===== src/rtl/riscv_multicycle_ctrl.sv =====
// ============================================================================
// Module   : riscv_multicycle_ctrl
// Brief    : Main control FSM for a multicycle RV32I datapath. Optional
//            ILLEGAL_TRAP_EN macro parks illegal decodes in a sticky TRAP state.
// Revision : 1.0
// ============================================================================
`default_nettype none

module riscv_multicycle_ctrl #(
    parameter int STALL_CNT_W = 16
) (
    input  logic                   clk,
    input  logic                   rst_n,
    input  logic [6:0]             op_i,
    input  logic [2:0]             funct3_i,
    input  logic                   zero_i,
    input  logic                   mem_ready_i,
    output logic                   mem_req_o,
    output logic                   mem_write_o,
    output logic                   adr_src_o,
    output logic                   ir_write_o,
    output logic                   pc_write_o,
    output logic                   reg_write_o,
    output logic [1:0]             result_src_o,
    output logic [1:0]             alu_src_a_o,
    output logic [1:0]             alu_src_b_o,
    output logic [1:0]             alu_op_o,
    output logic [2:0]             imm_src_o,
    output logic [3:0]             state_o,
    output logic [STALL_CNT_W-1:0] stall_cycles_o,
    output logic                   illegal_o
);

    localparam logic [6:0] OP_LOAD   = 7'b0000011;
    localparam logic [6:0] OP_STORE  = 7'b0100011;
    localparam logic [6:0] OP_REG    = 7'b0110011;
    localparam logic [6:0] OP_IMM    = 7'b0010011;
    localparam logic [6:0] OP_BRANCH = 7'b1100011;
    localparam logic [6:0] OP_JAL    = 7'b1101111;
    localparam logic [6:0] OP_JALR   = 7'b1100111;
    localparam logic [6:0] OP_LUI    = 7'b0110111;
    localparam logic [6:0] OP_AUIPC  = 7'b0010111;

    typedef enum logic [3:0] {
        S_FETCH    = 4'd0,
        S_DECODE   = 4'd1,
        S_MEMADR   = 4'd2,
        S_MEMREAD  = 4'd3,
        S_MEMWB    = 4'd4,
        S_MEMWRITE = 4'd5,
        S_EXECR    = 4'd6,
        S_EXECI    = 4'd7,
        S_ALUWB    = 4'd8,
        S_BRANCH   = 4'd9,
        S_JAL      = 4'd10,
        S_JALR     = 4'd11,
        S_UPPER    = 4'd12,
        S_TRAP     = 4'd13
    } state_e;

    state_e                 state_q, state_d;
    logic [STALL_CNT_W-1:0] stall_q;

    logic       w_mem_req, w_mem_write, w_adr_src, w_ir_write, w_pc_write, w_reg_write;
    logic [1:0] w_result_src, w_alu_src_a, w_alu_src_b, w_alu_op;
    logic       w_taken;

`ifdef ILLEGAL_TRAP_EN
    localparam state_e S_ILLEGAL_NEXT = S_TRAP;
`else
    localparam state_e S_ILLEGAL_NEXT = S_FETCH;
`endif

    // beq/bge/bgeu take on zero; bne/blt/bltu take on non-zero.
    always_comb begin
        w_taken = ~zero_i;
        case (funct3_i)
            3'b000, 3'b101, 3'b111: w_taken = zero_i;
            default:                w_taken = ~zero_i;
        endcase
    end

    always_comb begin
        imm_src_o = 3'b000;
        case (op_i)
            OP_STORE:          imm_src_o = 3'b001;
            OP_BRANCH:         imm_src_o = 3'b010;
            OP_JAL:            imm_src_o = 3'b011;
            OP_LUI, OP_AUIPC:  imm_src_o = 3'b100;
            default:           imm_src_o = 3'b000;
        endcase
    end

    always_comb begin
        state_d      = state_q;
        w_mem_req    = 1'b0;
        w_mem_write  = 1'b0;
        w_adr_src    = 1'b0;
        w_ir_write   = 1'b0;
        w_pc_write   = 1'b0;
        w_reg_write  = 1'b0;
        w_result_src = 2'b00;
        w_alu_src_a  = 2'b00;
        w_alu_src_b  = 2'b00;
        w_alu_op     = 2'b00;
        case (state_q)
            S_FETCH: begin
                w_mem_req    = 1'b1;
                w_alu_src_b  = 2'b10;
                w_result_src = 2'b10;
                if (mem_ready_i) begin
                    w_ir_write = 1'b1;
                    w_pc_write = 1'b1;
                    state_d    = S_DECODE;
                end
            end
            S_DECODE: begin
                w_alu_src_a = 2'b01;
                w_alu_src_b = 2'b01;
                case (op_i)
                    OP_LOAD, OP_STORE: state_d = S_MEMADR;
                    OP_REG:            state_d = S_EXECR;
                    OP_IMM:            state_d = S_EXECI;
                    OP_BRANCH:         state_d = (funct3_i[2:1] == 2'b01) ? S_ILLEGAL_NEXT : S_BRANCH;
                    OP_JAL:            state_d = S_JAL;
                    OP_JALR:           state_d = S_JALR;
                    OP_LUI, OP_AUIPC:  state_d = S_UPPER;
                    default:           state_d = S_ILLEGAL_NEXT;
                endcase
            end
            S_MEMADR: begin
                w_alu_src_a = 2'b10;
                w_alu_src_b = 2'b01;
                state_d     = op_i[5] ? S_MEMWRITE : S_MEMREAD;
            end
            S_MEMREAD: begin
                w_mem_req = 1'b1;
                w_adr_src = 1'b1;
                if (mem_ready_i) state_d = S_MEMWB;
            end
            S_MEMWB: begin
                w_result_src = 2'b01;
                w_reg_write  = 1'b1;
                state_d      = S_FETCH;
            end
            S_MEMWRITE: begin
                w_mem_req   = 1'b1;
                w_mem_write = 1'b1;
                w_adr_src   = 1'b1;
                if (mem_ready_i) state_d = S_FETCH;
            end
            S_EXECR: begin
                w_alu_src_a = 2'b10;
                w_alu_op    = 2'b10;
                state_d     = S_ALUWB;
            end
            S_EXECI: begin
                w_alu_src_a = 2'b10;
                w_alu_src_b = 2'b01;
                w_alu_op    = 2'b10;
                state_d     = S_ALUWB;
            end
            S_ALUWB: begin
                w_reg_write = 1'b1;
                state_d     = S_FETCH;
            end
            S_BRANCH: begin
                w_alu_src_a = 2'b10;
                w_alu_op    = 2'b01;
                w_pc_write  = w_taken;
                state_d     = S_FETCH;
            end
            S_JALR: begin
                w_alu_src_a = 2'b10;
                w_alu_src_b = 2'b01;
                state_d     = S_JAL;
            end
            S_JAL: begin
                // Target already sits in ALUOut; ALU meanwhile forms the link value.
                w_pc_write  = 1'b1;
                w_alu_src_a = 2'b01;
                w_alu_src_b = 2'b10;
                state_d     = S_ALUWB;
            end
            S_UPPER: begin
                w_alu_src_a = (op_i == OP_LUI) ? 2'b11 : 2'b01;
                w_alu_src_b = 2'b01;
                state_d     = S_ALUWB;
            end
            S_TRAP:  state_d = S_ILLEGAL_NEXT;
            default: state_d = S_FETCH;
        endcase
    end

    // Strobes and selects are held low for as long as reset is asserted.
    always_comb begin
        mem_req_o    = rst_n & w_mem_req;
        mem_write_o  = rst_n & w_mem_write;
        adr_src_o    = rst_n & w_adr_src;
        ir_write_o   = rst_n & w_ir_write;
        pc_write_o   = rst_n & w_pc_write;
        reg_write_o  = rst_n & w_reg_write;
        result_src_o = rst_n ? w_result_src : 2'b00;
        alu_src_a_o  = rst_n ? w_alu_src_a  : 2'b00;
        alu_src_b_o  = rst_n ? w_alu_src_b  : 2'b00;
        alu_op_o     = rst_n ? w_alu_op     : 2'b00;
    end

    always_ff @(posedge clk or negedge rst_n) begin
        if (!rst_n) begin
            state_q <= S_FETCH;
            stall_q <= '0;
        end else begin
            state_q <= state_d;
            if (w_mem_req && !mem_ready_i && !(&stall_q))
                stall_q <= stall_q + {{(STALL_CNT_W-1){1'b0}}, 1'b1};
        end
    end

    assign state_o        = state_q;
    assign stall_cycles_o = stall_q;

`ifdef ILLEGAL_TRAP_EN
    assign illegal_o = (state_q == S_TRAP);
`else
    assign illegal_o = 1'b0;
`endif

endmodule

`default_nettype wire


===== config.mk =====
export PLATFORM = asap7
export DESIGN_NAME = riscv_multicycle_ctrl
export DESIGN_NICKNAME = d
export VERILOG_FILES = /design/src/rtl/riscv_multicycle_ctrl.sv
export SDC_FILE = /design/constraint.sdc
export NUM_CORES = 1
export LEC_CHECK = 0
export BUFFER_PORTS_ARGS = -buffer_cell BUFx2_ASAP7_75t_R
export CAP_MARGIN = 10
export CORE_AREA = 2 2 11 11.2
export CORNER = BC
export CTS_CLUSTER_SIZE = 8
export DETAILED_ROUTE_END_ITERATION = 16
export DIE_AREA = 0 0 13 13.2
export HOLD_SLACK_MARGIN = 6.0
export PLACE_DENSITY = 0.56
export SETUP_SLACK_MARGIN = 5.0
export SYNTH_ARGS = -nofsm -noshare
export SYNTH_HDL_FRONTEND = slang
export SYNTH_SLANG_ARGS = --single-unit
export TNS_END_PERCENT = 20

===== constraint.sdc =====
# times in ps, capacitances in fF
create_clock -name clk -period 424 [get_ports clk]
set_clock_uncertainty 5 [all_clocks]
set_input_delay 84.8 -clock clk [delete_from_list [all_inputs] [get_ports clk]]
set_output_delay 84.8 -clock clk [all_outputs]
set_load 0.5 [all_outputs]

# [Yosys cells after proc, flatten, opt, wreduce, memory -nomap -nowiden]
# Cells that the tools add are included.
[op_classes] reduce_logical=20 eq_ne=27 div=0 n_addsub=1 bitwise_logic=7 mul=0 n_lt_le_gt_ge=0 shifts=0 mux=25
[op_table] op="case mux 4 bit (7 select lines)" count=2
[op_table] op="== test 7 x 6 -> 1 bit, second input constant" count=3
[op_table] op="== test 7 bit, second input constant" count=3
[op_table] op="== test 4 bit, second input constant" count=5
[op_table] op="adder 16 x 1 -> 16 bit, second input constant" count=1
[op_table] op="== test 4 x 3 -> 1 bit, second input constant" count=4
[op_table] op="two-way mux 4 bit" count=4
[op_table] op="AND reduction 16 bit" count=1
[op_table] op="== test 7 x 5 -> 1 bit, second input constant" count=2
[op_table] op="OR reduction 2 bit" count=7
[op_table] op="case mux 2 bit (2 select lines)" count=3
[op_table] op="case mux 3 bit (4 select lines)" count=1
[op_table] op="two-way mux 2 bit" count=5
[op_table] op="OR reduction 5 bit" count=2
[op_table] op="== test 4 x 2 -> 1 bit, second input constant" count=2
[op_table] op="== test 7 x 2 -> 1 bit, second input constant" count=1
[op_table] op="two-way mux 1 bit" count=7
[op_table] op="bitwise AND 1 bit" count=6
[op_table] op="== test 3 bit, second input constant" count=2
[op_table] op="inequality test 2 bit, second input constant" count=3
[op_table] op="case mux 2 bit (3 select lines)" count=1
[op_table] op="OR reduction 3 bit" count=2
[op_table] op="== test 4 x 1 -> 1 bit, second input constant" count=1
[op_table] op="logical NOT 4 bit" count=1
[op_table] op="9 further kinds" count=11
[word_totals] inputBits=14 out_inout_bits=38 mem_count=0 reg_bits=20 wordCells=82 ramBits=0 latchBits=0 rom_bits=0

# [Depth between registers and ports, before layout]
# Gate-level depths: netlist (run 1).
[depth] depth_word=5 mapped_depth=7

# [Least setup slack after synthesis (run 1)]
# Ideal clock, no wire load.
[synth_timing] kind="input port to output port" start="in op_i[3]" end="out alu_src_a_o[1]" path_stages=5 required_time_ps=334.2 path_buffers=0 t_arrival_ps=165.6 slack_ps=168.6 cell_sequence="INVx1 -> AND3x1 -> AND2x2 -> AO32x1 -> OA211x2"
[synth_via] elab_chain_len=4
[synth_rtl] element="from (decl)" line="14" source="input logic [6:0] op_i,"
[synth_rtl] element="== test 7 x 6 -> 1 bit" line="186" source="w_alu_src_a = (op_i == OP_LUI) ? 2'b11 : 2'b01;"
[synth_rtl] element="two-way mux 2 bit" line="186"
[synth_rtl] element="case mux 2 bit (3 select lines)" line="106" source="case (state_q)"
[synth_rtl] element="two-way mux 2 bit" line="204" source="alu_src_a_o = rst_n ? w_alu_src_a : 2'b00;"
[synth_rtl] element="to (decl)" line="25" source="output logic [1:0] alu_src_a_o,"
# No other way between the ends.

# [Final worst setup path (run 1)]
[layout_timing] start="reg state_q[2] (netlist: state_o[2])" end="out alu_src_b_o[0]"
[layout_via] elab_chain_len=4 word_cells_on_any_way=11
[layout_rtl] element="from (decl)" line="61" source="state_e state_q, state_d;"
[layout_rtl] element="from (signal assigned)" line="214" source="state_q <= state_d;"
[layout_rtl] element="== test 4 x 1 -> 1 bit (tied with other cells)" line="106"
[layout_rtl] element="OR reduction 5 bit (no line) or OR reduction 2 bit (tied branches)"
[layout_rtl] element="case mux 2 bit (2 select lines) (*)" line="106"
[layout_rtl] element="two-way mux 2 bit (*)" line="205" source="alu_src_b_o = rst_n ? w_alu_src_b : 2'b00;"
[layout_rtl] element="to (decl)" line="26" source="output logic [1:0] alu_src_b_o,"
# Mark *: on every way between the ends. The rest lies on a longest branch, timed or not.

==> out/results.txt, run 1 <==
outcome: finished clean
switch share: 0.4135
Port Buffers: 50
global-route wire length before repair: 849 um
critical path's largest stage delay: 86 ps
wire length per cell after detailed routing: 1.700 um
crit path from: state_o[2]
Residual DRC: 0
Warnings, synthesis: 1
GRT Total Usage: 0.03680
combinational cell fraction of total power: 0.576
Synth Area per Inst: 0.1297 um^2
antenna cells: 0
final critical-path share of the clock period: 0.7460
fraction of registers with async set/reset: 1.000
row count: 33
worst path arrival time: 227 ps
TritonCTS clock tree: built
path category of the worst min-delay check: reg2reg
detailed placer's ending HPWL: 416.6 um
CTS hold repair buffers: 0
RSZ-0062 raised after global routing: no
number of buffers inserted during clock tree synthesis: 3
instance area after placement: 28.71 um^2
die footprint: 171.6 um^2
share of post-route cells with drive strength above 1: 0.3983
M3 wire length: 261 um
routed via count: 1,861
Initial DRC Count: 57
P_leak: 15.31 nW
number of levels in the clock H-tree: 1
# Max-Cap Violations: 0
Root Buffer: BUFx2
final non-filler cell area: 28.93 um^2
slew margin rel.: 0.6380
Critical Path Source Type: register
Final Routed Wirelength: 522 um
Yosys cell types: 36
routed vias/inst: 6.062
Hold Path Origin: stall_cycles_o[15]
final worst hold slack: 35.67 ps
effective utilization at floorplan: 0.2940
io pins: 52
power dissipated by switching net loads: 179.4 uW
setup violation total in the final timing report: 0
WP data required: 334 ps
Hold Vio Cnt, Final: 0
ys flop type: DFFASRHQNx1
FF+latch count, synth: 20
sequential element share of the synthesized area: 0.3248
clock network fraction of total power: 0.069
count of buffer and inverter cells on the critical path: 3
post-cts sizing count: 0
ranking of synthesized cells by area: DFFASRHQNx1 (32%), XNOR2x2 (6.2%), INVx1 (4.9%), OR3x1 (4.9%), AND3x1 (4.5%)
cell count after synthesis: 180
Slew Viols, Final: 0
Worst VDD drop: 2.286 mV
final setup slack of the worst path: 107.7 ps
DR pass1 iterations: 4
Congestion Overflow GR: 0
residual antenna-violating net count after detailed routing: 0
maximum number of pins on one net before global-route repair: 32
Post-CTS Repair Setup Buffers: 0
maximum buffer depth of the clock tree: 2
placeable core area: 79.39 um^2
top achievable clock speed: 3161 MHz
Die X-Extent: 13 um
top cell type by total area after synthesis: DFFASRHQNx1
post-route minimum period: 316.3 ps
clk sink count: 20
slew at the pin closest to its max-slew limit: 115.8 ps
kind of end point of the critical path: output pin
Post-layout nets: 257
worst-path cell chain: INVx8, OR3x2, INVx1, OR3x1, OA211x2, BUFx2
Worst-Skew Late Latency: 33 ps
TNS Setup: 0 ps
GP Congestion: 0.5563
vias in the first global route: 1,698
category of cells accounting for the largest share of critical-path delay: flip-flops
M2 routed wirelength after detailed routing: 198 um
critical path start-end classification: reg2out
PwrDens: 15,000 mW/mm^2
share of Yosys cell area claimed by the top area cell type: 0.3248
worst flop-to-flop path startpoint: state_o[2]
cell internal power dissipation: 254.4 uW
critical path's slowest cell: DFFASRHQNx1
power share of the sequential group: 0.355
peak fanout along the critical path: 15
Clock Pin Slew Worst Setup and Hold Paths: 24 ps
Chip Height: 13.20 um
synth-to-layout area growth: 23.92%
total M4 wirelength after detailed routing: 36 um
worst setup timing slack at the placement stage: 131.4 ps
Cell Area, Synth: 23.34 um^2
## logic make-up (layout without fill, tap and decap cells)
kind of cell,after synthesis,count (layout),synth area share
and+or+nand+nor,67,67,0.2717
other,2,21,0.003748
DFF,20,20,0.3248
xor gates and xnor gates,17,17,0.1205
AOI/OAI and AO/OA,34,34,0.1743
buffers and inverters,40,82,0.1049
## synthesized netlist by cell type (2+ instances only)
cell type and instances:
AND2x2 8, AND3x1 12, AND4x1 9, AND5x1 2
AO21x1 6, AO32x1 4, BUFx2 7, BUFx6f 3
DFFASRHQNx1 20, INVx1 26, NAND2x1 4, NOR2x1 4
OA211x2 5, OA21x2 8, OA31x2 2, OAI21x1 5
OR2x2 2, OR3x1 13, OR4x1 8, OR5x1 2
XNOR2x1 6, XNOR2x2 9, XOR2x2 2
## final timing paths
check	to	slack (ps)	cells past startpoint
setup reg to reg	stall_cycles_o[4]	164	5
hold / removal	stall_cycles_o[15]	36	1
hold reg to reg	stall_cycles_o[15]	36	1
max in group asynchronous	stall_cycles_o[11]	335	1
setup / recovery	alu_src_b_o[0]	108	6
min in group asynchronous	stall_cycles_o[2]	52	1
## layer usage
layer,part of all wire,GRT usage,vias to the layer above
M3,0.50,0.07473,87
M2,0.38,0.07731,1015
M7,0,0,-
M5,0.048,0.01373,0
M4,0.069,0.01290,41
M6,0,0,0
M1,-,-,718
## registers in the layout, indices dropped and copies added (netlist names)
signal	count
stall_cycles_o	16
state_o	4
## area by class of cell
type	instances	area, um^2
Clock buffer	3	0.2187
Fill cell	432	50.46
Inverter	29	1.414
Multi-Input combinational cell	118	13.22
Sequential cell	20	7.582
Tap cell	66	1.925
Tie cell	21	0.9185
Timing Repair Buffer	50	3.645
## metrics by stage
stage	power, mW	instances	utilization
2_1_floorplan	0.3533	199	-
3_3_place_gp	0.4087	304	0.3616
3_5_place_dp	0.4093	304	0.3616
4_1_cts	0.4382	307	0.3644
5_1_grt	0.4547	307	0.3644
6_report	0.4338	307	0.3644
## power by group through the flow
| stage | Sequential (mW) | Clock (mW) | Combinational [mW] |
|---|---|---|---|
| 6_report | 0.154 | 0.0300 | 0.250 |
| 5_1_grt | 0.157 | 0.0327 | 0.265 |
| 4_1_cts | 0.154 | 0.0306 | 0.253 |
| 3_5_place_dp | 0.156 | 0 | 0.253 |
| 3_3_place_gp | 0.157 | 0 | 0.252 |
| 2_1_floorplan | 0.127 | 0 | 0.227 |
## cell usage in the layout, fill, tap and decap left out
| master | count |
|---|---|
| DFFASRHQNx1 | 20 |
| NOR2x1 | 4 |
| OR4x1 | 8 |
| OA31x2 | 2 |
| OA211x2 | 5 |
| AND3x1 | 12 |
| INVx1 | 26 |
| BUFx2 | 53 |
| OR5x1 | 2 |
| TIELOx1 | 1 |
| INVx8 | 1 |
| NOR3x1 | 1 |
| NAND2x1 | 4 |
| XNOR2x1 | 6 |
| INVx2 | 1 |
| OR4x2 | 1 |
| OR3x1 | 13 |
| AND2x2 | 8 |
| OAI21x1 | 5 |
| OR3x2 | 1 |
| OA21x2 | 8 |
| TIEHIx1 | 20 |
| AOI21x1 | 1 |
| AO221x2 | 1 |
| AO221x1 | 1 |
| INVx3 | 1 |
| AND4x1 | 9 |
| AND5x1 | 2 |
| AO32x1 | 4 |
| XNOR2x2 | 9 |
| AO211x2 | 1 |
| AO21x1 | 6 |
| OR2x2 | 2 |
| XOR2x2 | 2 |
Power figures use the tool's default switching activity.
==> inputs of run 2 (changes only) <==
Settings changed: ABC_AREA set to 1, CORE_AREA 2 2 11 11.2 to 2 2 11.5 11.7, DIE_AREA 0 0 13 13.2 to 0 0 13.5 13.7.
Clock period 424 ps to 304 ps, I/O delays scaled along.
==> run 2 against run 1 <==
Sequential power rose by 9.7%. Die area rose by 7.8%. Clock power rose by 51%. Routed wire length rose by 11%. Register-to-register slack got worse by 97 ps.
==> out/results.txt, run 2 <==
outcome: finished clean (unchanged)
die footprint: 185.0 um^2 (was 171.6 um^2)
Root Buffer: BUFx2 (unchanged)
post-route minimum period: 283.9 ps
Post-CTS Repair Setup Buffers: 0 (unchanged)
Slew Viols, Final: 0 (unchanged)
residual antenna-violating net count after detailed routing: 0 (unchanged)
TNS Setup: 0 ps (unchanged)
most repeated library cell on the critical path: OA21x2
CTS hold repair buffers: 0 (unchanged)
register-to-register setup slack: 67 ps (was 164 ps)
# Max-Cap Violations: 0 (unchanged)
global-route wire length before repair: 943 um (was 849 um)
Warnings, synthesis: 1 (unchanged)
critical path start-end classification: reg2out (unchanged)
Initial DRC Count: 36 (was 57)
share of Yosys cell area claimed by the top area cell type: 0.2860 (was 0.3248)
final worst hold slack: 16.91 ps (was 35.67 ps)
sequential element share of the synthesized area: 0.2860 (was 0.3248)
critical path's slowest cell: DFFASRHQNx1 (unchanged)
fraction of the core area covered by cells at the end of the flow: 0.3718 (was 0.3644)
worst setup timing slack at the placement stage: 62.64 ps (was 131.4 ps)
peak fanout along the critical path: 6 (was 15)
Post-layout nets: 310 (was 257)
placeable core area: 88.79 um^2 (was 79.39 um^2)
path category of the worst min-delay check: in2async (was reg2reg)
Residual DRC: 0 (unchanged)
number of filler cells placed in the layout: 501 (was 432)
effective utilization at floorplan: 0.2985 (was 0.2940)
Hold Vio Cnt, Final: 0 (unchanged)
top achievable clock speed: 3522 MHz
most common cell after layout, fill and taps aside: BUFx2 (unchanged)
clk sink count: 20 (unchanged)
detailed placer's ending HPWL: 484.4 um (was 416.6 um)
io pins: 52 (unchanged)
power consumption: 497.5 uW (was 433.8 uW)
final critical-path share of the clock period: 0.9339
row count: 35 (was 33)
Clock Pin Slew Worst Setup and Hold Paths: 26 ps (was 24 ps)
slew margin rel.: 0.7217 (was 0.6380)
most frequent cells in the layout: BUFx2 (53), INVx1 (37), NAND2x1 (34) (was BUFx2 (53), INVx1 (26), DFFASRHQNx1 (20), TIEHIx1 (20), OR3x1 (13))
maximum buffer depth of the clock tree: 2 (unchanged)
register cell area after layout: 7.582 um^2 (unchanged)
slew at the pin closest to its max-slew limit: 89.05 ps (was 115.8 ps)
number of levels in the clock H-tree: 1 (unchanged)
post-cts sizing count: 0 (unchanged)
Congestion Overflow GR: 0 (unchanged)
FF+latch count, synth: 20 (unchanged)
share of post-route cells with drive strength above 1: 0.3027 (was 0.3983)
critical path's largest stage delay: 63 ps (was 86 ps)
DR pass1 iterations: 3 (was 4)
kind of end point of the critical path: output pin (unchanged)
PwrDens: 15,070 mW/mm^2 (was 15,000 mW/mm^2)
GP Congestion: 0.5478 (was 0.5563)
routed vias/inst: 5.398 (was 6.062)
fraction of registers with async set/reset: 1.000 (unchanged)
Critical Path Source Type: register (unchanged)
worst path arrival time: 218 ps (was 227 ps)
maximum number of pins on one net before global-route repair: 18 (was 32)
ranking of synthesized cells by area: DFFASRHQNx1 (29%), NAND2x1 (11%), NOR2x1 (11%), OAI21x1 (7.9%), INVx1 (6.1%) (was DFFASRHQNx1 (32%), XNOR2x2 (6.2%), INVx1 (4.9%), OR3x1 (4.9%), AND3x1 (4.5%))
cell count after synthesis: 224 (was 180)
Chip Height: 13.70 um (was 13.20 um)
Worst-Skew Late Latency: 34 ps (was 33 ps)
setup violation total in the final timing report: 0 (unchanged)
GRT Total Usage: 0.03866 (was 0.03680)
antenna cells: 0 (unchanged)
Port Buffers: 50 (unchanged)
number of flip-flops in the largest register: 16 (unchanged)
Yosys cell types: 31 (was 36)
ys flop type: DFFASRHQNx1 (unchanged)
depth of the most critical reg-to-reg path: 8 (was 5)
top cell type by total area after synthesis: DFFASRHQNx1 (unchanged)
Die X-Extent: 13.50 um (was 13 um)
wire length per cell after detailed routing: 1.588 um (was 1.700 um)
worst-path cell chain: INVx1, NOR2x1, NAND2x1, OA21x2, NAND3x1, OA21x2, BUFx2 (was INVx8, OR3x2, INVx1, OR3x1, OA211x2, BUFx2)
number of buffers inserted during clock tree synthesis: 3 (unchanged)
routed via count: 1,965 (was 1,861)
Synth Area per Inst: 0.1183 um^2 (was 0.1297 um^2)
synth-to-layout area growth: 24.53% (was 23.92%)
TritonCTS clock tree: built (unchanged)
RSZ-0062 raised after global routing: no (unchanged)
P_leak: 18.04 nW (was 15.31 nW)
Worst VDD drop: 3.580 mV (was 2.286 mV)
vias in the first global route: 1,923 (was 1,698)
final setup slack of the worst path: 20.08 ps (was 107.7 ps)
area taken by multi-input logic gates: 16.53 um^2 (was 13.22 um^2)
WP data required: 238 ps (was 334 ps)
Cell Area, Synth: 26.51 um^2 (was 23.34 um^2)
cell types with the highest counts after synthesis: INVx1 (37), NAND2x1 (34), NOR2x1 (33), DFFASRHQNx1 (20), OAI21x1 (18) (was INVx1 (26), DFFASRHQNx1 (20), OR3x1 (13), AND3x1 (12))
Final Routed Wirelength: 578 um (was 522 um)
most common cell in the synthesized netlist: INVx1 (unchanged)
run 2: cell count changes after synthesis, sizes merged, moves of 8 or more:
| cell | delta |
|---|---|
| NAND3 | +8 |
| OAI21 | +13 |
| XNOR2 | -15 |
| NOR2 | +31 |
| NAND2 | +31 |
| XOR2 | +10 |
| OR4 | -8 |
| OR3 | -12 |
| INV | +12 |
run 2: logic make-up after synthesis:
kind of cell	share of synthesized area
compound gates	0.1584
xor+xnor	0.07426
other cells	0.003300
buf+inv	0.08691
simple gates	0.3911
flops	0.2860
run 2: report_power, final:
part	internal, mW	switching [mW]
combinational	0.135	0.148
sequential	0.125	0.0447
clock	0.0136	0.0317
run 2: cell type report:
| class | count | share of cell area |
|---|---|---|
| Multi-Input combinational cell | 157 | 0.5009 |
| Tie cell | 21 | 0.02783 |
| Timing Repair Buffer | 52 | 0.1157 |
| Sequential cell | 20 | 0.2297 |
| Clock buffer | 3 | 0.006625 |
| Inverter | 41 | 0.05742 |
| Tap cell | 70 | 0.06184 |
run 2: final timing paths:
check / to / from
worst max-delay path: alu_src_a_o[1] / state_o[2]
worst min-delay path: state_o[0] / rst_n
worst max register to register: stall_cycles_o[7] / state_o[0]
worst min register to register: stall_cycles_o[9] / stall_cycles_o[9]
max in group asynchronous: stall_cycles_o[6] / rst_n
min in group clk: stall_cycles_o[9] / stall_cycles_o[9]
run 2: per-layer routing:
layer / GRT usage / up-vias / wire length [um] / part of all wire
M1: - / 808 / - / -
M2: 0.08277 / 1034 / 225 / 0.39
M3: 0.07414 / 89 / 270 / 0.47
M4: 0.01400 / 34 / 47 / 0.081
M5: 0.01818 / 0 / 35 / 0.061
M6: 0 / 0 / 0 / 0
M7: 0 / - / 0 / 0
run 2: metrics by stage:
stage	cell area, um^2	std cells
floorplan	27.34	243
global placement	32.79	361
detailed placement	32.79	361
CTS	33.01	364
global route	33.01	364
finish	33.01	364
run 2: worst max-delay path: cells and delay by family, from the launching register on:
kind,cells,cell delay (ps)
flip-flops,1,63
AND/OR/NAND/NOR,3,46
buffers and inverters,2,34
AO/OA/AOI/OAI,2,38
